===== config.mk =====
export PLATFORM = ihp-sg13g2
export DESIGN_NAME = gpio_chaser_flat
export DESIGN_NICKNAME = d
export VERILOG_FILES = /design/src/rtl/gpio_chaser_if.sv /design/src/rtl/gpio_chaser.sv /design/src/flat_wrapper.sv
export SDC_FILE = /design/constraint.sdc
export NUM_CORES = 1
export LEC_CHECK = 0
export BUFFER_PORTS_ARGS = -buffer_cell sg13g2_buf_2
export CELL_PAD_IN_SITES_DETAIL_PLACEMENT = 1
export CELL_PAD_IN_SITES_GLOBAL_PLACEMENT = 2
export CORE_MARGIN = 24
export CORE_UTILIZATION = 40
export CTS_CLUSTER_SIZE = 8
export DETAILED_ROUTE_END_ITERATION = 10
export PLACE_DENSITY = 0.92
export SETUP_SLACK_MARGIN = 0.4
export SLEW_MARGIN = 25
export SYNTH_ARGS = -nofsm -noshare
export SYNTH_HDL_FRONTEND = slang
export SYNTH_SLANG_ARGS = --single-unit

===== constraint.sdc =====
create_clock -name clk -period 4.1 [get_ports clk]
set_clock_uncertainty 0.1 [all_clocks]
set_input_delay 0.41 -clock clk [delete_from_list [all_inputs] [get_ports clk]]
set_output_delay 0.41 -clock clk [all_outputs]
set_load 0.01 [all_outputs]

===== src/rtl/gpio_chaser_if.sv =====
// Control/status bundle between the register block (master) and the GPIO chaser (slave).
interface gpio_chaser_if #(
    parameter int unsigned NUM_PINS   = 34,
    parameter int unsigned PRESCALE_W = 14,
    parameter int unsigned POS_W      = $clog2(NUM_PINS)
);
    logic                  enable;
    logic                  stop;
    logic [1:0]            mode;
    logic [PRESCALE_W-1:0] prescaler;
    logic [NUM_PINS-1:0]   gpio;
    logic [POS_W-1:0]      position;
    logic                  busy;
    logic                  done;

    modport master (
        output enable, stop, mode, prescaler,
        input  gpio, position, busy, done
    );

    modport slave (
        input  enable, stop, mode, prescaler,
        output gpio, position, busy, done
    );
endinterface


===== src/rtl/gpio_chaser.sv =====
// One-hot GPIO sequencer: steps a single lit pin through NUM_PINS outputs on a
// programmable period, in one-shot forward/reverse, continuous or ping-pong order.
module gpio_chaser #(
    parameter int unsigned NUM_PINS       = 34,
    parameter int unsigned PRESCALE_W     = 14,
    parameter int unsigned TICKS_PER_UNIT = 10000
) (
    input logic          clk,
    input logic          rst,
    gpio_chaser_if.slave bus
);
    localparam int unsigned POS_W = $clog2(NUM_PINS);
    localparam int unsigned CNT_W = PRESCALE_W + $clog2(TICKS_PER_UNIT) + 1;

    localparam logic [POS_W-1:0]    LAST_POS = POS_W'(NUM_PINS - 1);
    localparam logic [POS_W-1:0]    ONE_POS  = POS_W'(1);
    localparam logic [CNT_W-1:0]    ONE_CNT  = CNT_W'(1);
    localparam logic [NUM_PINS-1:0] ONE_HOT0 = NUM_PINS'(1);

    localparam logic [1:0] MODE_ONCE_FWD = 2'b00;
    localparam logic [1:0] MODE_CONT_FWD = 2'b01;
    localparam logic [1:0] MODE_PINGPONG = 2'b10;
    localparam logic [1:0] MODE_ONCE_REV = 2'b11;

    typedef enum logic [0:0] {StIdle, StRun} state_e;

    state_e                state_q, state_d;
    logic [1:0]            mode_q, mode_d;
    logic [PRESCALE_W-1:0] pre_q, pre_d;
    logic [POS_W-1:0]      pos_q, pos_d;
    logic                  dir_down_q, dir_down_d;
    logic [CNT_W-1:0]      cnt_q, cnt_d;
    logic [NUM_PINS-1:0]   gpio_q, gpio_d;
    logic                  busy_q, busy_d;
    logic                  done_q, done_d;

    logic [CNT_W-1:0] period;
    logic             last_tick;

    // Full-width product: the counter never truncates the step period.
    assign period    = CNT_W'(pre_q) * CNT_W'(TICKS_PER_UNIT);
    assign last_tick = (cnt_q == period - ONE_CNT);

    always_comb begin
        state_d    = state_q;
        mode_d     = mode_q;
        pre_d      = pre_q;
        pos_d      = pos_q;
        dir_down_d = dir_down_q;
        cnt_d      = cnt_q;
        done_d     = 1'b0;

        unique case (state_q)
            StIdle: begin
                pos_d = '0;
                cnt_d = '0;
                if (!bus.stop && bus.enable && (bus.prescaler != '0)) begin
                    state_d    = StRun;
                    mode_d     = bus.mode;
                    pre_d      = bus.prescaler;
                    pos_d      = (bus.mode == MODE_ONCE_REV) ? LAST_POS : '0;
                    dir_down_d = (bus.mode == MODE_ONCE_REV);
                end
            end
            StRun: begin
                if (bus.stop) begin
                    state_d = StIdle;
                    pos_d   = '0;
                    cnt_d   = '0;
                end else if (bus.enable) begin
                    cnt_d = cnt_q + ONE_CNT;
                    if (last_tick) begin
                        cnt_d = '0;
                        pre_d = bus.prescaler;
                        if (bus.prescaler == '0) begin
                            // A zero period cannot be counted; abort quietly.
                            state_d = StIdle;
                            pos_d   = '0;
                        end else begin
                            unique case (mode_q)
                                MODE_ONCE_FWD: begin
                                    if (pos_q == LAST_POS) begin
                                        state_d = StIdle;
                                        pos_d   = '0;
                                        done_d  = 1'b1;
                                    end else begin
                                        pos_d = pos_q + ONE_POS;
                                    end
                                end
                                MODE_CONT_FWD: begin
                                    if (pos_q == LAST_POS) begin
                                        pos_d  = '0;
                                        done_d = 1'b1;
                                    end else begin
                                        pos_d = pos_q + ONE_POS;
                                    end
                                end
                                MODE_PINGPONG: begin
                                    if (!dir_down_q) begin
                                        pos_d = pos_q + ONE_POS;
                                        if (pos_d == LAST_POS) dir_down_d = 1'b1;
                                    end else begin
                                        pos_d = pos_q - ONE_POS;
                                        if (pos_d == '0) begin
                                            dir_down_d = 1'b0;
                                            done_d     = 1'b1;
                                        end
                                    end
                                end
                                MODE_ONCE_REV: begin
                                    if (pos_q == '0) begin
                                        state_d = StIdle;
                                        done_d  = 1'b1;
                                    end else begin
                                        pos_d = pos_q - ONE_POS;
                                    end
                                end
                                default: ;
                            endcase
                        end
                    end
                end
            end
            default: state_d = StIdle;
        endcase

        gpio_d = (state_d == StRun) ? (ONE_HOT0 << pos_d) : '0;
        busy_d = (state_d == StRun);
    end

    always_ff @(posedge clk) begin
        if (rst) begin
            state_q    <= StIdle;
            mode_q     <= '0;
            pre_q      <= '0;
            pos_q      <= '0;
            dir_down_q <= 1'b0;
            cnt_q      <= '0;
            gpio_q     <= '0;
            busy_q     <= 1'b0;
            done_q     <= 1'b0;
        end else begin
            state_q    <= state_d;
            mode_q     <= mode_d;
            pre_q      <= pre_d;
            pos_q      <= pos_d;
            dir_down_q <= dir_down_d;
            cnt_q      <= cnt_d;
            gpio_q     <= gpio_d;
            busy_q     <= busy_d;
            done_q     <= done_d;
        end
    end

    assign bus.gpio     = gpio_q;
    assign bus.position = pos_q;
    assign bus.busy     = busy_q;
    assign bus.done     = done_q;
endmodule


===== src/flat_wrapper.sv =====
// flat-port wrapper written by rule: the top's interface ports become plain ports
module gpio_chaser_flat 
#(
    parameter int unsigned NUM_PINS       = 34,
    parameter int unsigned PRESCALE_W     = 14,
    parameter int unsigned TICKS_PER_UNIT = 10000
)
  (clk, rst, bus_enable, bus_stop, bus_mode, bus_prescaler, bus_gpio, bus_position, bus_busy, bus_done);
  gpio_chaser_if #(.NUM_PINS(NUM_PINS), .PRESCALE_W(PRESCALE_W)) bus_i ();
  input logic clk;
  input logic rst;
  input wire logic [$bits(bus_i.enable)-1:0] bus_enable;
  input wire logic [$bits(bus_i.stop)-1:0] bus_stop;
  input wire logic [$bits(bus_i.mode)-1:0] bus_mode;
  input wire logic [$bits(bus_i.prescaler)-1:0] bus_prescaler;
  output wire logic [$bits(bus_i.gpio)-1:0] bus_gpio;
  output wire logic [$bits(bus_i.position)-1:0] bus_position;
  output wire logic [$bits(bus_i.busy)-1:0] bus_busy;
  output wire logic [$bits(bus_i.done)-1:0] bus_done;
  assign bus_i.enable = bus_enable;
  assign bus_i.stop = bus_stop;
  assign bus_i.mode = bus_mode;
  assign bus_i.prescaler = bus_prescaler;
  assign bus_gpio = bus_i.gpio;
  assign bus_position = bus_i.position;
  assign bus_busy = bus_i.busy;
  assign bus_done = bus_i.done;
  gpio_chaser #(.NUM_PINS(NUM_PINS), .PRESCALE_W(PRESCALE_W), .TICKS_PER_UNIT(TICKS_PER_UNIT)) u_core (.clk(clk), .rst(rst), .bus(bus_i));
endmodule

===== ihp-sg13g2_excerpts/config.mk =====
# Excerpt of ihp-sg13g2/config.mk
# The design's config.mk overrides what is set with ?=.
export DONT_USE_CELLS += \
sg13g2_lgcp_1 \
sg13g2_sighold \
sg13g2_slgcp_1 \
sg13g2_dfrbp_2
export IO_PLACER_V ?= Metal2
export IO_PLACER_H ?= Metal3
export CORE_MARGIN ?= 17.5
export PLACE_DENSITY ?= 0.65
export MIN_ROUTING_LAYER    ?= Metal2
export MAX_ROUTING_LAYER    ?= Metal5

===== ihp-sg13g2_excerpts/tech.lef =====
# Excerpt of ihp-sg13g2/lef/sg13g2_tech.lef
LAYER Metal2
  TYPE ROUTING ;
  DIRECTION VERTICAL ;
  PITCH 0.48 ;
  WIDTH 0.20 ;
END Metal2
LAYER Metal3
  TYPE ROUTING ;
  DIRECTION HORIZONTAL ;
  PITCH 0.42 ;
  WIDTH 0.20 ;
END Metal3
LAYER Metal4
  TYPE ROUTING ;
  DIRECTION VERTICAL ;
  PITCH 0.48 ;
  WIDTH 0.20 ;
END Metal4
LAYER Metal5
  TYPE ROUTING ;
  DIRECTION HORIZONTAL ;
  PITCH 0.42 ;
  WIDTH 0.20 ;
END Metal5
# Excerpt of ihp-sg13g2/lef/sg13g2_stdcell.lef
SITE CoreSite
  CLASS CORE ;
  SIZE 0.48 BY 3.78 ;
END CoreSite

===== ihp-sg13g2_excerpts/setRC.tcl =====
# Excerpt of ihp-sg13g2/setRC.tcl
# kohm/um and pF/um, for estimates until the routed wires are extracted.
set_layer_rc -layer Metal2 -resistance 2.53519E-03 -capacitance 1.69121E-04
set_layer_rc -layer Metal3 -resistance 1.54329E-03 -capacitance 1.82832E-04
set_layer_rc -layer Metal4 -resistance 6.31424E-04 -capacitance 1.66454E-04
set_layer_rc -layer Metal5 -resistance 6.84051E-04 -capacitance 8.57431E-05
set_wire_rc -signal -resistance 2.07259E-03 -capacitance 1.73072E-04
set_wire_rc -clock -resistance 2.48603E-03 -capacitance 1.44812E-04

===== ihp-sg13g2_excerpts/cells.lib =====
/* Excerpt of the cell library that the flow read, with its values unchanged. Cells: for some kinds
   of gate, the type with the most instances after synthesis of the first run. It also covers part
   of the worst setup path after layout of the first run. Delay tables are given for some arcs of
   that path, cut to the rows and columns near its slews and loads. Where several tables fit an
   arc's edges, the slowest sets its delay; tables that set no delay on this path are left out.
   Further tables are examples, with their first few index points only. Other cells, attributes and
   tables are omitted. */
/* ihp-sg13g2/lib/sg13g2_stdcell_typ_1p20V_25C.lib */
library (sg13g2_stdcell_typ_1p20V_25C) {
  delay_model : table_lookup;
  capacitive_load_unit (1,pf);
  leakage_power_unit : "1pW";
  time_unit : "1ns";
  voltage_unit : "1V";
  input_threshold_pct_fall : 50;
  input_threshold_pct_rise : 50;
  nom_temperature : 25;
  nom_voltage : 1.2;
  output_threshold_pct_fall : 50;
  output_threshold_pct_rise : 50;
  slew_lower_threshold_pct_fall : 20;
  slew_lower_threshold_pct_rise : 20;
  slew_upper_threshold_pct_fall : 80;
  slew_upper_threshold_pct_rise : 80;
  operating_conditions (sg13g2_stdcell_typ_1p20V_25C) {
    process : 1;
    temperature : 25;
    voltage : 1.2;
  }
  lu_table_template (TIMING_DELAY_7x7ds1) {
    variable_1 : input_net_transition;
    variable_2 : total_output_net_capacitance;
  }
  power_lut_template (passive_POWER_7x1ds1) {
    variable_1 : input_transition_time;
  }
  cell (sg13g2_a21oi_1) {
    area : 9.072;
    cell_leakage_power : 114.477;
    pin (Y) {
      direction : "output";
      function : "!((A1*A2)+B1)";
      max_capacitance : 0.3;
    }
    pin (A1) {
      direction : "input";
      capacitance : 0.00301392;
    }
    pin (A2) {
      direction : "input";
      capacitance : 0.00304949;
    }
    pin (B1) {
      direction : "input";
      capacitance : 0.00287829;
    }
  }
  cell (sg13g2_a221oi_1) {
    area : 14.5152;
    pin (Y) {
      direction : "output";
      function : "!((A1*A2)+(B1*B2)+C1)";
      max_capacitance : 0.3;
      timing () {
        related_pin : "A1";
        timing_sense : negative_unate;
        timing_type : combinational;
        when : "(A2 * B1 * !B2 * !C1)";
        cell_rise (TIMING_DELAY_7x7ds1) {
          index_1 ("0.0186, 0.0966, 0.174");
          index_2 ("0.001, 0.0234, 0.039");
          values ( \
            "0.10679, 0.30735, 0.444921", \
            "0.135137, 0.3378, 0.475713", \
            "0.154811, 0.360753, 0.498959" \
          );
        }
      }
    }
    pin (A1) {
      direction : "input";
      capacitance : 0.00296655;
    }
    pin (A2) {
      direction : "input";
      capacitance : 0.00300247;
    }
    pin (B1) {
      direction : "input";
      capacitance : 0.00292453;
    }
    pin (B2) {
      direction : "input";
      capacitance : 0.00302059;
    }
    pin (C1) {
      direction : "input";
      capacitance : 0.0028559;
    }
  }
  cell (sg13g2_buf_1) {
    area : 7.2576;
    cell_leakage_power : 110.317;
    pin (X) {
      direction : "output";
      function : "A";
      max_capacitance : 0.3;
      timing () {
        related_pin : "A";
        timing_sense : positive_unate;
        timing_type : combinational;
        cell_fall (TIMING_DELAY_7x7ds1) {
          index_1 ("0.0186, 0.0966");
          index_2 ("0.001, 0.0234, 0.039");
          values ( \
            "0.0526983, 0.107891, 0.142774", \
            "0.0854813, 0.142136, 0.177085" \
          );
        }
      }
    }
    pin (A) {
      direction : "input";
      capacitance : 0.00226339;
    }
  }
  cell (sg13g2_dfrbpq_1) {
    area : 48.9888;
    cell_leakage_power : 510.516;
    pin (Q) {
      direction : "output";
      function : "IQ";
      max_capacitance : 0.3;
    }
    pin (CLK) {
      direction : "input";
      capacitance : 0.00276968;
      internal_power () {
        rise_power (passive_POWER_7x1ds1) {
          index_1 ("0.0186, 0.0966");
          values ( \
            "0.0110468, 0.0106605" \
          );
        }
      }
    }
    pin (D) {
      direction : "input";
      capacitance : 0.00141962;
    }
    pin (RESET_B) {
      direction : "input";
      capacitance : 0.00508666;
    }
    ff (IQ,IQN) {
      clear : "RESET_B'";
      clocked_on : "CLK";
      next_state : "D";
    }
  }
  cell (sg13g2_dfrbpq_2) {
    area : 50.8032;
    pin (Q) {
      direction : "output";
      function : "IQ";
      max_capacitance : 0.6;
      timing () {
        related_pin : "CLK";
        timing_sense : non_unate;
        timing_type : rising_edge;
        cell_fall (TIMING_DELAY_7x7ds1) {
          index_1 ("0.0186, 0.0966, 0.174");
          index_2 ("0.001, 0.0468");
          values ( \
            "0.166796, 0.229169", \
            "0.204373, 0.266674", \
            "0.229688, 0.291984" \
          );
        }
      }
    }
    pin (CLK) {
      direction : "input";
      capacitance : 0.00277906;
    }
    pin (D) {
      direction : "input";
      capacitance : 0.00142328;
    }
    pin (RESET_B) {
      direction : "input";
      capacitance : 0.00513072;
    }
    ff (IQ,IQN) {
      clear : "RESET_B'";
      clocked_on : "CLK";
      next_state : "D";
    }
  }
  cell (sg13g2_nand2b_1) {
    area : 9.072;
    pin (Y) {
      direction : "output";
      function : "!(!A_N*B)";
      max_capacitance : 0.3;
      timing () {
        related_pin : "A_N";
        timing_sense : positive_unate;
        timing_type : combinational;
        cell_fall (TIMING_DELAY_7x7ds1) {
          index_1 ("0.0186, 0.0966");
          index_2 ("0.001, 0.0234");
          values ( \
            "0.0626503, 0.158686", \
            "0.0948581, 0.191487" \
          );
        }
      }
    }
    pin (A_N) {
      direction : "input";
      capacitance : 0.00224218;
    }
    pin (B) {
      direction : "input";
      capacitance : 0.00302537;
    }
  }
  cell (sg13g2_nor2_1) {
    area : 7.2576;
    cell_leakage_power : 82.9235;
    pin (Y) {
      direction : "output";
      function : "!(A+B)";
      max_capacitance : 0.3;
      timing () {
        related_pin : "A";
        timing_sense : negative_unate;
        timing_type : combinational;
        cell_fall (TIMING_DELAY_7x7ds1) {
          index_1 ("0.174, 0.3294, 0.6408");
          index_2 ("0.001, 0.0234");
          values ( \
            "0.0665129, 0.158645", \
            "0.0866908, 0.21205", \
            "0.113926, 0.290583" \
          );
        }
      }
    }
    pin (A) {
      direction : "input";
      capacitance : 0.00304068;
    }
    pin (B) {
      direction : "input";
      capacitance : 0.00291906;
    }
  }
  cell (sg13g2_o21ai_1) {
    area : 9.072;
    cell_leakage_power : 126.64;
    pin (Y) {
      direction : "output";
      function : "!((A1+A2)*B1)";
      max_capacitance : 0.3;
    }
    pin (A1) {
      direction : "input";
      capacitance : 0.00337155;
    }
    pin (A2) {
      direction : "input";
      capacitance : 0.0033406;
    }
    pin (B1) {
      direction : "input";
      capacitance : 0.00320963;
    }
  }
  cell (sg13g2_or3_1) {
    area : 12.7008;
    pin (X) {
      direction : "output";
      function : "(A+B+C)";
      max_capacitance : 0.3;
      timing () {
        related_pin : "A";
        timing_sense : positive_unate;
        timing_type : combinational;
        cell_fall (TIMING_DELAY_7x7ds1) {
          index_1 ("0.0186, 0.0966");
          index_2 ("0.001, 0.0234");
          values ( \
            "0.132965, 0.207909", \
            "0.159973, 0.235072" \
          );
        }
      }
    }
    pin (A) {
      direction : "input";
      capacitance : 0.00259423;
    }
    pin (B) {
      direction : "input";
      capacitance : 0.00252763;
    }
    pin (C) {
      direction : "input";
      capacitance : 0.00240308;
    }
  }
}

---- The excerpt's cells in the synthesized netlist of the first run ----
cells by type
  cell                           count  area (um^2)
  o21ai_1                        107    970.7
  a21oi_1                        102    925.3
  nor2_1                         89     645.9
  dfrbpq_1                       88     4,311.0
  buf_1                          74     537.1
  nand2b_1                       44     399.2
  a221oi_1                       41     595.1
  or3_1                          7      88.9
  types not in the excerpt (29)  740    8,036.1
  all cells                      1,292  16,509.3

---- Slew, load and delay along the final worst setup path of the first run ----
Loads are pin plus wire capacitance. Wire resistance can move a delay away from a plain table lookup.
start of the path
  path type ............................... register to register
  launch clock arrival .................... 0.2932 ns
arc by arc
  cell      arc     transitions  input wire delay (ns)  slew at the input (ns)  fanout  load (pF)  arc delay (ns)  output arrival (ns)
  dfrbpq_2  CLK->Q  rise->fall   0.0000                 0.0293                  7       0.0405     0.2254          0.5186
  buf_1     A->X    fall->fall   0.0005                 0.0747                  1       0.0049     0.0861          0.6052
  buf_1     A->X    fall->fall   0.0000                 0.0266                  2       0.0119     0.0829          0.6882
  nand2b_1  A_N->Y  fall->fall   0.0002                 0.0455                  2       0.0156     0.1363          0.8247
  nor2_1    B->Y    fall->rise   0.0003                 0.1030                  2       0.0150     0.1508          0.9758
  nor4_1    D->Y    rise->fall   0.0002                 0.1464                  2       0.0066     0.0813          1.0573
  or3_1     A->X    fall->fall   0.0000                 0.0538                  3       0.0120     0.1821          1.2394
  a21o_2    A2->X   fall->fall   0.0001                 0.0615                  6       0.0328     0.1967          1.4363
  a221oi_1  A1->Y   fall->rise   0.0004                 0.0757                  1       0.0063     0.1755          1.6122
  buf_2     A->X    rise->rise   0.0001                 0.1455                  2       0.0120     0.1261          1.7384
  nor2b_2   A->Y    rise->fall   0.0002                 0.0400                  2       0.0074     0.0342          1.7728
  a221oi_1  A1->Y   fall->rise   0.0001                 0.0305                  2       0.0109     0.1997          1.9726
  buf_2     A->X    rise->rise   0.0001                 0.1970                  4       0.0232     0.1582          2.1308
  nand3_1   A->Y    rise->fall   0.0005                 0.0618                  1       0.0064     0.0927          2.2240
  a221oi_1  A1->Y   fall->rise   0.0001                 0.0806                  2       0.0184     0.2861          2.5102
  nor2_1    A->Y    rise->fall   0.0005                 0.2858                  1       0.0051     0.1022          2.6129
  o21ai_1   A1->Y   fall->rise   0.0000                 0.0702                  2       0.0136     0.1750          2.7879
  nand2_2   B->Y    rise->fall   0.0002                 0.1690                  2       0.0141     0.1069          2.8950
  buf_2     A->X    fall->fall   0.0002                 0.0819                  4       0.0242     0.1220          3.0172
  buf_1     A->X    fall->fall   0.0003                 0.0499                  2       0.0076     0.0822          3.0996
  or4_1     B->X    fall->fall   0.0001                 0.0332                  2       0.0140     0.2366          3.3364
  a221oi_1  A1->Y   fall->rise   0.0003                 0.0772                  2       0.0105     0.2134          3.5500
  or4_1     D->X    rise->rise   0.0001                 0.1926                  3       0.0276     0.2023          3.7525
  buf_2     A->X    rise->rise   0.0002                 0.1200                  2       0.0165     0.1250          3.8776
  nor4_2    D->Y    rise->fall   0.0003                 0.0469                  1       0.0046     0.0370          3.9149
end of the path
  arrival time ............................ 3.9150 ns
  data required time ...................... 4.1720 ns
  slack ................................... 0.2570 ns

==> summary.md, run 1 <==
| Metric | Value |
|---|---|
| DRT antenna net count | 0 |
| Setup violators final | 0 |
| Critical path launch point | u_core.pre_q[2] |
| Antenna violations before repair | 0 |
| Max-slew violation count | 0 |
| Hold Fails Final Rpt | 0 |
| Die footprint | 63100 sq um |
| P&R area growth vs syn | 23.2% |
| Max-fanout violation count | 1 |
| Syn Area/Cell | around 13 sq um |
| Worst R2R End | u_core.bus.gpio[16] |
| N_taps | 0 |
| Total CTS buffers | 17 |
| Initial Utilization | between 40% and 50% |
| Max Clock Freq | about 260 MHz |
| Core area | between 40000 and 50000 sq um |
| Yosys cell types | 37 |
| Final net count | 1663 |
| Pwr dens | 132 nW/um^2 |
| PortBufs | 61 |
| Routed wire length | roughly 45000 microns |
| Std cell rows | 53 |
| Worst path required time | between 4 and 5 ns |
| Largest net degree at the start of global routing | 17 |
| Clk pwr share | between 30% and 40% |
| Die Y | 251 microns |
| Die width | between 200 and 300 microns |
| Status | finished, violations left |
| Dpl cells | 1457 |
| RSZ-0062 raised after global routing | yes |
| Rel. slew slack | ~82% |
| MaxCap Viol Count | 0 |
| DR iter-0 viols | approximately 740 |
| Cell Int Power | just over 0.002 W |
| Share of cells above drive strength 1 | between 15 and 20% |
| Post-synthesis cell count | 1292 |
| Worst-path fanout max | 7 |
| Worst Max-Slew Pin Slew | 0.440 ns |
| Reg2reg path depth | 24 |
| Gr ovfl total | 0 |
| Area taken by multi-input logic gates | approximately 11000 sq um |
| Setup TNS | 0 ns |
| Register area | 4330 sq um |
| Worst hold slack | approximately 0.19 ns |
| Comb pwr share | a little under a quarter |
| Clock Root Buffer | buf_8 |
| LEAKAGE | 1190 nW |
| Violated checks | fanout limit |
| Sink Count | 88 |
| H-tree depth | 4 |
| Residual DRC | 0 |
| Critical Path Source Type | register |
| Post-placement cell area | approximately 18000 sq um |
| Top_reg_cell synth | dfrbpq_1 |
| WL/cell | 27.6 microns |
| CP Capture Type | register |
| DR vias | around 11k |
| Clock-pin slew on the worst setup and hold paths | 0.03 ns |
| Ports | 62 |
| Overall Global Routing Usage | under 10% |
| Arrival @ worst endpoint | 3.91 ns |
| Vias/cell | between 6 and 7 |
| Sw power | about 0.00066 W |
| Yosys reg bits | 88 |
| Final HPWL DP | between 30000 and 40000 microns |
| Fill count | 3068 |
| CP Class | register to register |
| Crit path time final | 3.84 ns |
| Sw frac | 24.6% |
| Worst-case clock buffer depth | 2 |
| Final RePlAce weighted congestion | just under 0.5 |
| CTS tree | done |
| R2R Setup Slk | about 0.26 ns |
| Period Utilization, post-route | a little over nine tenths |
| Clock Latency Late Sink | approximately 0.30 ns |
| Sequential area share after synthesis | about a quarter |
| Crit Reg-Reg Startpoint | u_core.pre_q[2] |
| HP Class | input port to register |
| DR pass1 iterations | 5 |
| Synthesized cell area | roughly 17000 sq um |
| Vias in the first global route | roughly 10k |
| Worst vdd ir | around 7 mV |
| Finished Cell Area | 20300 sq um |
| Finished Layout Cells | around 1.6k |
| Seq pwr share | between 40% and 50% |
| End point of the critical path | u_core.bus.gpio[16] |
| N_diodes | 0 |
| YS warnings | 1 |
| First-pass GRT wire length | about 70000 microns |
## cells by family (layout without fill, tap and decap cells)
family / after synthesis / in the layout / synth area share [%]
simple gates: 592 / 592 / 34.0
compound gates: 338 / 338 / 21.4
buf+inv: 171 / 441 / 9.09
flops: 88 / 88 / 26.1
xor+xnor: 84 / 84 / 7.39
mux: 18 / 18 / 1.99
other cells: 1 / 88 / 0.0440
## registers in the layout, summed over array words and instances (netlist names)
| register | count |
|---|---|
| u_core.pre_q | 14 |
| u_core.dir_down_q | 1 |
| u_core.bus.position | 6 |
| u_core.cnt_q | 29 |
| u_core.bus.busy | 1 |
| u_core.bus.done | 1 |
| u_core.bus.gpio | 34 |
| u_core.mode_q | 2 |
## layout make-up
type	count	share of cell area, %
Clock buffer	17	3.68
Clock inverter	8	0.214
Inverter	40	1.12
Multi-Input combinational cell	1032	54.0
Sequential cell	88	21.3
Tie cell	88	3.14
Timing Repair Buffer	376	16.5
## worst min-delay path by stage
| stage | from | endpoint | slack [ns] | cells after the start |
|---|---|---|---|---|
| after floorplan | u_core.cnt_q[14] | u_core.cnt_q[14] | 0.20 | 2 |
| after global routing | rst | u_core.mode_q[0] | 0.17 | 2 |
| after global placement | u_core.cnt_q[8] | u_core.cnt_q[8] | 0.22 | 2 |
| after CTS | bus_mode[0] | u_core.mode_q[0] | 0.16 | 3 |
| final | bus_mode[0] | u_core.mode_q[0] | 0.19 | 3 |
| after detailed placement | u_core.cnt_q[8] | u_core.cnt_q[8] | 0.22 | 2 |
## cells in the final DEF (no fill, tap or decap), drive strengths merged, types with 10 or more instances in the layout
cell    instances
or2            31
a22oi          45
a21oi         107
and4           12
inv            48
nand2          59
xor2           38
mux2           18
and3           35
o21ai         107
nand4          21
nand3b         23
buf           393
nand2b         44
dfrbpq         88
a21o           38
nor3           69
xnor2          46
nor2           89
nor2b          44
tiehi          88
nor4           32
nand3          56
a221oi         41
or4            10
and2           60
## routing by layer
metal / routed length, microns / vias to the layer above / global-route usage (%)
Metal1: - / 5265 / -
Metal2: 24400 / 4991 / 24.1
Metal3: 18700 / 395 / 13.8
Metal4: 2280 / 4 / 0.223
Metal5: 44 / - / 0
## through the flow
step | power, W | utilization (%) | setup WS, ns
after global routing | 0.00280 | 50.0 | -0.0450
after global placement | 0.00169 | 43.2 | -0.141
final | 0.00269 | 50.0 | 0.257
after CTS | 0.00266 | 48.2 | 0.399
after floorplan | 0.00159 | - | 0.540
after detailed placement | 0.00170 | 43.2 | -0.179
## worst max-delay path, stage by stage (launching register included)
cell and delay (ns):
dfrbpq_2 0.23, buf_1 0.09, buf_1 0.08, nand2b_1 0.14
nor2_1 0.15, nor4_1 0.08, or3_1 0.18, a21o_2 0.20
a221oi_1 0.18, buf_2 0.13, nor2b_2 0.03, a221oi_1 0.20
buf_2 0.16, nand3_1 0.09, a221oi_1 0.29, nor2_1 0.10
o21ai_1 0.18, nand2_2 0.11, buf_2 0.12, buf_1 0.08
or4_1 0.24, a221oi_1 0.21, or4_1 0.20, buf_2 0.12
nor4_2 0.04
## timing repair
action,in CTS,in global routing
endpoints found under the setup margin,79,79
hold buffers,0,0
pin swaps,66,56
setup buffers,113,54
gates resized for setup,89,67
## cell usage after synthesis, drive strengths merged (38+ instances only)
cell type    n  area share (%)
and2        60             3.3
buf        131             7.8
nand3       56             3.1
nand2b      44             2.4
a221oi      41             3.6
o21ai      107             5.9
nand2       59             2.6
dfrbpq      88              26
nor2        89             3.9
a21oi      107             6.0
xor2        38             3.3
a21o        38             2.9
nor2b       44             2.5
xnor2       46             4.0
inv         40             1.3
a22oi       45             3.0
nor3        69             3.8
## power groups by stage
stage	Sequential [W]	Clock [W]	Combinational [W]
global placement	0.00119	0	0.000498
finish	0.00118	0.000881	0.000628
global route	0.00119	0.000925	0.000690
floorplan	0.00119	0	0.000405
detailed placement	0.00119	0	0.000511
CTS	0.00118	0.000894	0.000579
No activity file was read; power rests on OpenSTA's default activity.
==> inputs of run 2 (changes only) <==
GPL_TIMING_DRIVEN = 0   (was default)
==> run 2 against run 1 <==
Net effect:
- the flow finishes with violations (fanout limit, setup timing)
- hold slack lost 0.0050 ns
- design area is 16% higher
- final cell count is 9.5% higher
- core utilization is 8.2 points higher
- sequential share of layout area fell by 3.1 points
- highest routed layer unchanged
==> summary.md, run 2 (same netlist as run 1, synthesis figures left out) <==
| Metric | Value |
|---|---|
| RSZ-0062 raised after global routing | yes |
| DR pass1 iterations | 5 (unchanged) |
| HP Class | input port to register |
| Worst path required time | 4.15 ns (-0.02 ns) |
| Dpl cells | 1507 (+3.4%) |
| Residual DRC | 0 (unchanged) |
| Max-slew violation count | 0 (unchanged) |
| Setup violators final | 80 (+80) |
| Largest net degree at the start of global routing | 17 (unchanged) |
| Total CTS buffers | 17 (unchanged) |
| Period Utilization, post-route | 115% (+21 points) |
| Critical-path top delay cell | a221oi_1 |
| Clock Root Buffer | buf_8 |
| Std cell rows | 53 (unchanged) |
| Max-fanout violation count | 1 (unchanged) |
| DR iter-0 viols | 1270 (+71%) |
| MaxCap Viol Count | 0 (unchanged) |
| Max incr delay on CP | 0.25 ns (-0.04 ns) |
| Antenna violations before repair | 0 (unchanged) |
| Gr ovfl total | 0 (unchanged) |
| Critical Path Source Type | register |
| N_taps | 0 (unchanged) |
| Vias in the first global route | 11.6k (+11%) |
| Final net count | 1819 (+9.4%) |
| DR vias | 12.6k (+18%) |
| PortBufs | 60 (-1.6%) |
| Violated checks | fanout limit, setup timing |
| Routed wire length | 63500 microns (+40%) |
| Final setup margin | -0.615 ns (-0.872 ns) |
| Commonest non-fill, non-tap cell in the layout | buf_1 |
| Vias/cell | 6.99 (+8.2%) |
| Die width | 251 microns (unchanged) |
| CTS tree | done |
| Cell mode on critical path | buf_2 |
| DRT antenna net count | 0 (unchanged) |
| Die footprint | 63100 sq um (unchanged) |
| CP Class | register to register |
| Worst vdd ir | 4.17 mV (-39%) |
| Final HPWL DP | 37400 microns (+13%) |
| Sink Count | 88 (unchanged) |
| CP Capture Type | register |
| Pre-CTS WS | -1.20 ns (-1.02 ns) |
| Critical path buffers and inverters | 30 (+23) |
| Pwr dens | 124 nW/um^2 (-6.2%) |
| CP delay by family, top | buffers and inverters |
| N_diodes | 0 (unchanged) |
| LEAKAGE | 1030 nW (-13%) |
| Worst Max-Slew Pin Slew | 0.480 ns (+0.0395 ns) |
| Status | finished, violations left |
| First-pass GRT wire length | 83800 microns (+20%) |
| Hold Fails Final Rpt | 0 (unchanged) |
| Ports | 62 (unchanged) |
| Hold Path Cell Cnt | 3 (unchanged) |
| Max Clock Freq | 212 MHz (-18%) |
| Total power draw | 0.00294 W (+9.1%) |
| Worst-case clock buffer depth | 2 (unchanged) |
| WL/cell | 35.2 microns (+28%) |
| Final RePlAce weighted congestion | 0.485 (-1.5%) |
| Die Y | 251 microns (unchanged) |
| Initial Utilization | 40.6% (unchanged) |
| H-tree depth | 4 (unchanged) |
| Arrival @ worst endpoint | 4.76 ns (+0.85 ns) |
| P&R area growth vs syn | 43.4% |
| Clock-pin slew on the worst setup and hold paths | 0.03 ns (about the same) |
| Reg2reg path depth | 42 (+75%) |
| Overall Global Routing Usage | 11.5% (+2.3 points) |
| Max reg flops | 34 (unchanged) |
| Share of cells above drive strength 1 | 20.8% (+5.8 points) |
| Worst-path fanout max | 8 (+1) |
| Crit path time final | 4.71 ns (+0.872 ns) |
| Finished Layout Cells | 1805 (+9.5%) |
| Clock Latency Late Sink | 0.31 ns (about the same) |
| Most frequent cells in the layout | buf_1, buf_2, o21ai_1 |
| Stages on worst setup path | 42 (+75%) |
| Core area | 40700 sq um (unchanged) |
| Rel. slew slack | 80.9% (-1.6 points) |
## run 2: power by group
part           switching [W]  internal (W)  total, W
registers         0.00000348       0.00117   0.00118
clock network       0.000313      0.000590  0.000904
logic               0.000482      0.000376  0.000859
## run 2: routing by layer
layer	wire, microns	global-route usage [%]	vias up
Metal5	231	0	-
Metal4	6450	0.904	33
Metal3	25000	17.1	894
Metal2	31800	29.7	6102
Metal1	-	-	5593
## run 2: path summary, 6_finish.rpt
path / from / end / slack [ns]
worst max register to register: u_core.pre_q[4] / u_core.bus.gpio[26] / -0.61
worst min register to register: u_core.cnt_q[17] / u_core.cnt_q[17] / 0.25
worst max-delay path: u_core.pre_q[4] / u_core.bus.gpio[26] / -0.61
worst min-delay path: bus_mode[0] / u_core.mode_q[0] / 0.18
## run 2: per-stage QoR
| step | cell area (sq um) | TNS (ns) | hold slack, ns | utilization, % |
|---|---|---|---|---|
| final | 23700 | -36.97 | 0.185 | 58.2 |
| after global placement | 17700 | -12.85 | 0.220 | 43.5 |
| after CTS | 22200 | -0.284 | 0.176 | 54.6 |
| after detailed placement | 18200 | -63.19 | 0.233 | 44.7 |
| after global routing | 23700 | -54.64 | 0.163 | 58.2 |
| after floorplan | 17100 | 0 | 0.199 | - |
## run 2: cell type report
cell class	count	area, sq um
Inverter	40	238
Sequential cell	88	4320
Timing Repair Buffer	401	4580
Buffer	131	1870
Tie cell	88	639
Fill cell	2892	17000
Clock inverter	8	43.5
Multi-Input combinational cell	1032	11200
Clock buffer	17	749
## run 2: tightest hold or removal path, delay by kind of cell
kind | cells | cell delay [ns]
compound gates | 1 | 0.05
buf+inv | 1 | 0.06
simple gates | 1 | 0.03
## run 2: what timing repair did
action / 4_1_cts / 5_1_grt
setup buffers: 209 / 64
gates cloned: 0 / 0
hold buffers: 0 / 0
setup endpoints to repair: 81 / 81
hold endpoints to repair: 0 / 0
resized for setup: 262 / 117
pin swaps: 99 / 93
==> inputs of run 3 (changes only) <==
ABC_AREA = 1   (was default)
CELL_PAD_IN_SITES_GLOBAL_PLACEMENT = 1   (was 2)
CORE_UTILIZATION = 47   (was 40)
PLACE_DENSITY = 0.91   (was 0.92)
==> run 3 against run 2 <==
Net effect:
- the run still ends with fanout limit, setup timing unresolved
- critical path depth fell by 1
- non-clock buffer count shrank 236
- first-iteration DRC count shrank 8.4%
- maximum frequency grew 2.8%
==> summary.md, run 3 <==
| Metric | Value |
|---|---|
| Vias in the first global route | 9335 (-19%) |
| HP Class | input port to register |
| Initial Utilization | 48.5% (+7.9 points) |
| Pre-CTS WS | -0.459 ns (+0.739 ns) |
| Worst-path fanout max | 8 (unchanged) |
| Top_reg_cell synth | dfrbpq_1 |
| DRT antenna net count | 0 (unchanged) |
| Residual DRC | 0 (unchanged) |
| RSZ-0062 raised after global routing | yes |
| Pwr dens | 171 nW/um^2 (+37%) |
| Synthesized cell area | 13800 sq um (-16%) |
| Rel. slew slack | 82.8% (+1.9 points) |
| Routed wire length | 54900 microns (-14%) |
| Hold Fails Final Rpt | 0 (unchanged) |
| Period Utilization, post-route | 112% (-3.1 points) |
| Post-synthesis cell count | 1156 (-11%) |
| End point of the critical path | u_core.bus.gpio[7] |
| DR pass1 iterations | 5 (unchanged) |
| CP delay by family, top | simple AND/OR/NAND/NOR gates |
| Synth top area cells | dfrbpq_1, nand2_1, nand3_1, xnor2_1, a21oi_1 |
| Post-synth top area share | 31.2% (+5.1 points) |
| Sequential area share after synthesis | 31.2% (+5.1 points) |
| CP Capture Type | register |
| Area taken by multi-input logic gates | 8430 sq um (-25%) |
| CTS tree | done |
| Commonest non-fill, non-tap cell in the layout | nand2_1 |
| Cell mode on critical path | nand2_2 |
| N_diodes | 0 (unchanged) |
| Worst-case clock buffer depth | 2 (unchanged) |
| Critical Path Source Type | register |
| Crit Reg-Reg Startpoint | u_core.pre_q[1] |
| Final setup margin | -0.487 ns (+0.128 ns) |
| Vias/cell | 6.90 (-1.4%) |
| Die footprint | 48200 sq um (-24%) |
| Overall Global Routing Usage | 12.4% (+0.88 points) |
| Ports | 62 (unchanged) |
| Total CTS buffers | 17 (unchanged) |
| Clock-pin slew on the worst setup and hold paths | 0.03 ns (about the same) |
| Status | finished, violations left |
| Violated checks | fanout limit, setup timing |
| First-pass GRT wire length | 68600 microns (-18%) |
| Max Clock Freq | 218 MHz (+2.8%) |
| Final net count | 1538 (-15%) |
| Critical-path top delay cell | dfrbpq_1 |
| Sink Count | 88 (unchanged) |
| Largest net degree at the start of global routing | 17 (unchanged) |
| Syn Area/Cell | 12.0 sq um (-6.4%) |
| Max-slew violation count | 0 (unchanged) |
| Max reg flops | 34 (unchanged) |
| Worst vdd ir | 7.42 mV (+78%) |
| Worst path required time | 4.19 ns (+0.04 ns) |
| Crit path time final | 4.59 ns (-0.128 ns) |
| H-tree depth | 4 (unchanged) |
| WL/cell | 36.0 microns (+2.4%) |
| Antenna violations before repair | 0 (unchanged) |
| P&R area growth vs syn | 33.1% |
| Post-synth top area cell | dfrbpq_1 |
| Yosys reg bits | 88 (unchanged) |
| Fill count | 2124 (-27%) |
| Total power draw | 0.00314 W (+6.8%) |
| CP Class | register to register |
| Most common cell in the netlist | nand2_1 |
| Die Y | 219 microns (-13%) |
| Gr ovfl total | 0 (unchanged) |
| DR iter-0 viols | 1163 (-8.4%) |
| Clock Latency Late Sink | 0.31 ns (about the same) |
| Stages on worst setup path | 41 (-2.4%) |
| LEAKAGE | 544 nW (-47%) |
| Finished Cell Area | 18400 sq um (-22%) |
| Arrival @ worst endpoint | 4.67 ns (-0.09 ns) |
| Clock Root Buffer | buf_8 |
| Max incr delay on CP | 0.18 ns (-0.07 ns) |
| Share of cells above drive strength 1 | 24.7% (+3.8 points) |
| Die width | 219 microns (-13%) |
| N_taps | 0 (unchanged) |
| Post-placement cell area | 15200 sq um (-17%) |
| Core area | 28500 sq um (-30%) |
| Final HPWL DP | 26700 microns (-29%) |
| Setup violators final | 80 (unchanged) |
| Final RePlAce weighted congestion | 0.487 (+0.29%) |
| Hold buffers post-CTS | 0 (unchanged) |
| YS warnings | 1 (unchanged) |
| Max-fanout violation count | 1 (unchanged) |
| Synth cell count leaders | nand2_1, inv_1, nand3_1 |
| MaxCap Viol Count | 0 (unchanged) |
| PortBufs | 60 (unchanged) |
| Yosys cell types | 38 (+2.7%) |
| Std cell rows | 44 (-17%) |
| Worst hold slack | 0.226 ns (+0.0414 ns) |
| Worst R2R End | u_core.bus.gpio[7] |
| Register area | 4320 sq um (unchanged) |
| R2R Setup Slk | -0.49 ns (+0.13 ns) |
| Worst Max-Slew Pin Slew | 0.431 ns (-0.0484 ns) |
| Reg2reg path depth | 41 (-2.4%) |
| DR vias | 10.5k (-17%) |
| Critical path launch point | u_core.pre_q[1] |
| Setup TNS | -25.97 ns (+11.00 ns) |
| Most frequent cells in the layout | nand2_1, buf_1, inv_1 |
| Critical path buffers and inverters | 10 (-67%) |
==> run 3: changes by cell type in the layout (fill, tap and decap cells not counted), sizes merged, moves of 35 or more <==
| cell | previous run | this run |
|---|---|---|
| buf | 549 | 313 |
| nand2 | 59 | 271 |
| inv | 48 | 165 |
| o21ai | 107 | 42 |
| nand3 | 56 | 117 |
| nor3 | 69 | 19 |
| and2 | 60 | 12 |
| a22oi | 45 | 2 |
| a221oi | 41 | 1 |
| nor2 | 89 | 126 |
| a21o | 38 | 3 |
==> run 3: how the worst min path moves through the flow <==
stage / startpoint / end / slack (ns) / depth (start not counted)
after global routing: bus_mode[0] / u_core.mode_q[0] / 0.20 / 3
final: bus_prescaler[9] / u_core.pre_q[9] / 0.23 / 3
after CTS: bus_mode[1] / u_core.mode_q[1] / 0.19 / 3
after global placement: u_core.cnt_q[3] / u_core.cnt_q[3] / 0.17 / 2
after floorplan: u_core.cnt_q[3] / u_core.cnt_q[3] / 0.17 / 2
after detailed placement: u_core.cnt_q[28] / u_core.cnt_q[28] / 0.19 / 2
==> run 3: worst min-delay path, delay by kind of cell <==
kind                   cells  cell delay [ns]
buffers and inverters      1             0.07
AO/OA/AOI/OAI              2             0.11
==> run 3: per-layer routing <==
metal	global-route usage, %	routed length (microns)	vias to the layer above	part of all wire (%)
Metal5	0	245	-	0.45
Metal4	1.52	7740	27	14
Metal3	16.5	19800	964	36
Metal2	33.8	27100	5125	49
Metal1	-	-	4393	-
==> run 3: area by class of cell <==
type | instances | area share [%]
buffer | 40 | 3.65
clock buffer | 17 | 4.07
clock inverter | 8 | 0.237
inverter | 157 | 5.45
multi-input combinational | 870 | 45.8
sequential | 88 | 23.5
tie | 88 | 3.47
timing repair buffer | 256 | 13.8
==> run 3: timing repair <==
item | 4_1_cts | 5_1_grt
pin swaps | 83 | 54
setup buffers | 118 | 56
resized for setup | 116 | 94
setup endpoints to repair | 82 | 82
==> run 3: metrics by stage <==
step	instances	util, %
3_3_place_gp	1303	52.6
5_1_grt	1524	64.5
3_5_place_dp	1325	53.2
4_1_cts	1468	61.0
2_1_floorplan	1243	-
6_report	1524	64.5
==> run 3: logic make-up after synthesis <==
kind of cell	synth area share, %
DFF	31.2
and+or+nand+nor	40.1
buffers and inverters	10.6
other	0.0525
xor gates and xnor gates	8.61
AOI/OAI and AO/OA	9.43
==> run 3: power by group <==
group / total [W] / switching, W / internal, W
clock network: 0.000922 / 0.000331 / 0.000591
registers: 0.00119 / 0.00000717 / 0.00118
logic: 0.00103 / 0.000649 / 0.000382
total: 0.00314 / 0.000987 / 0.00215
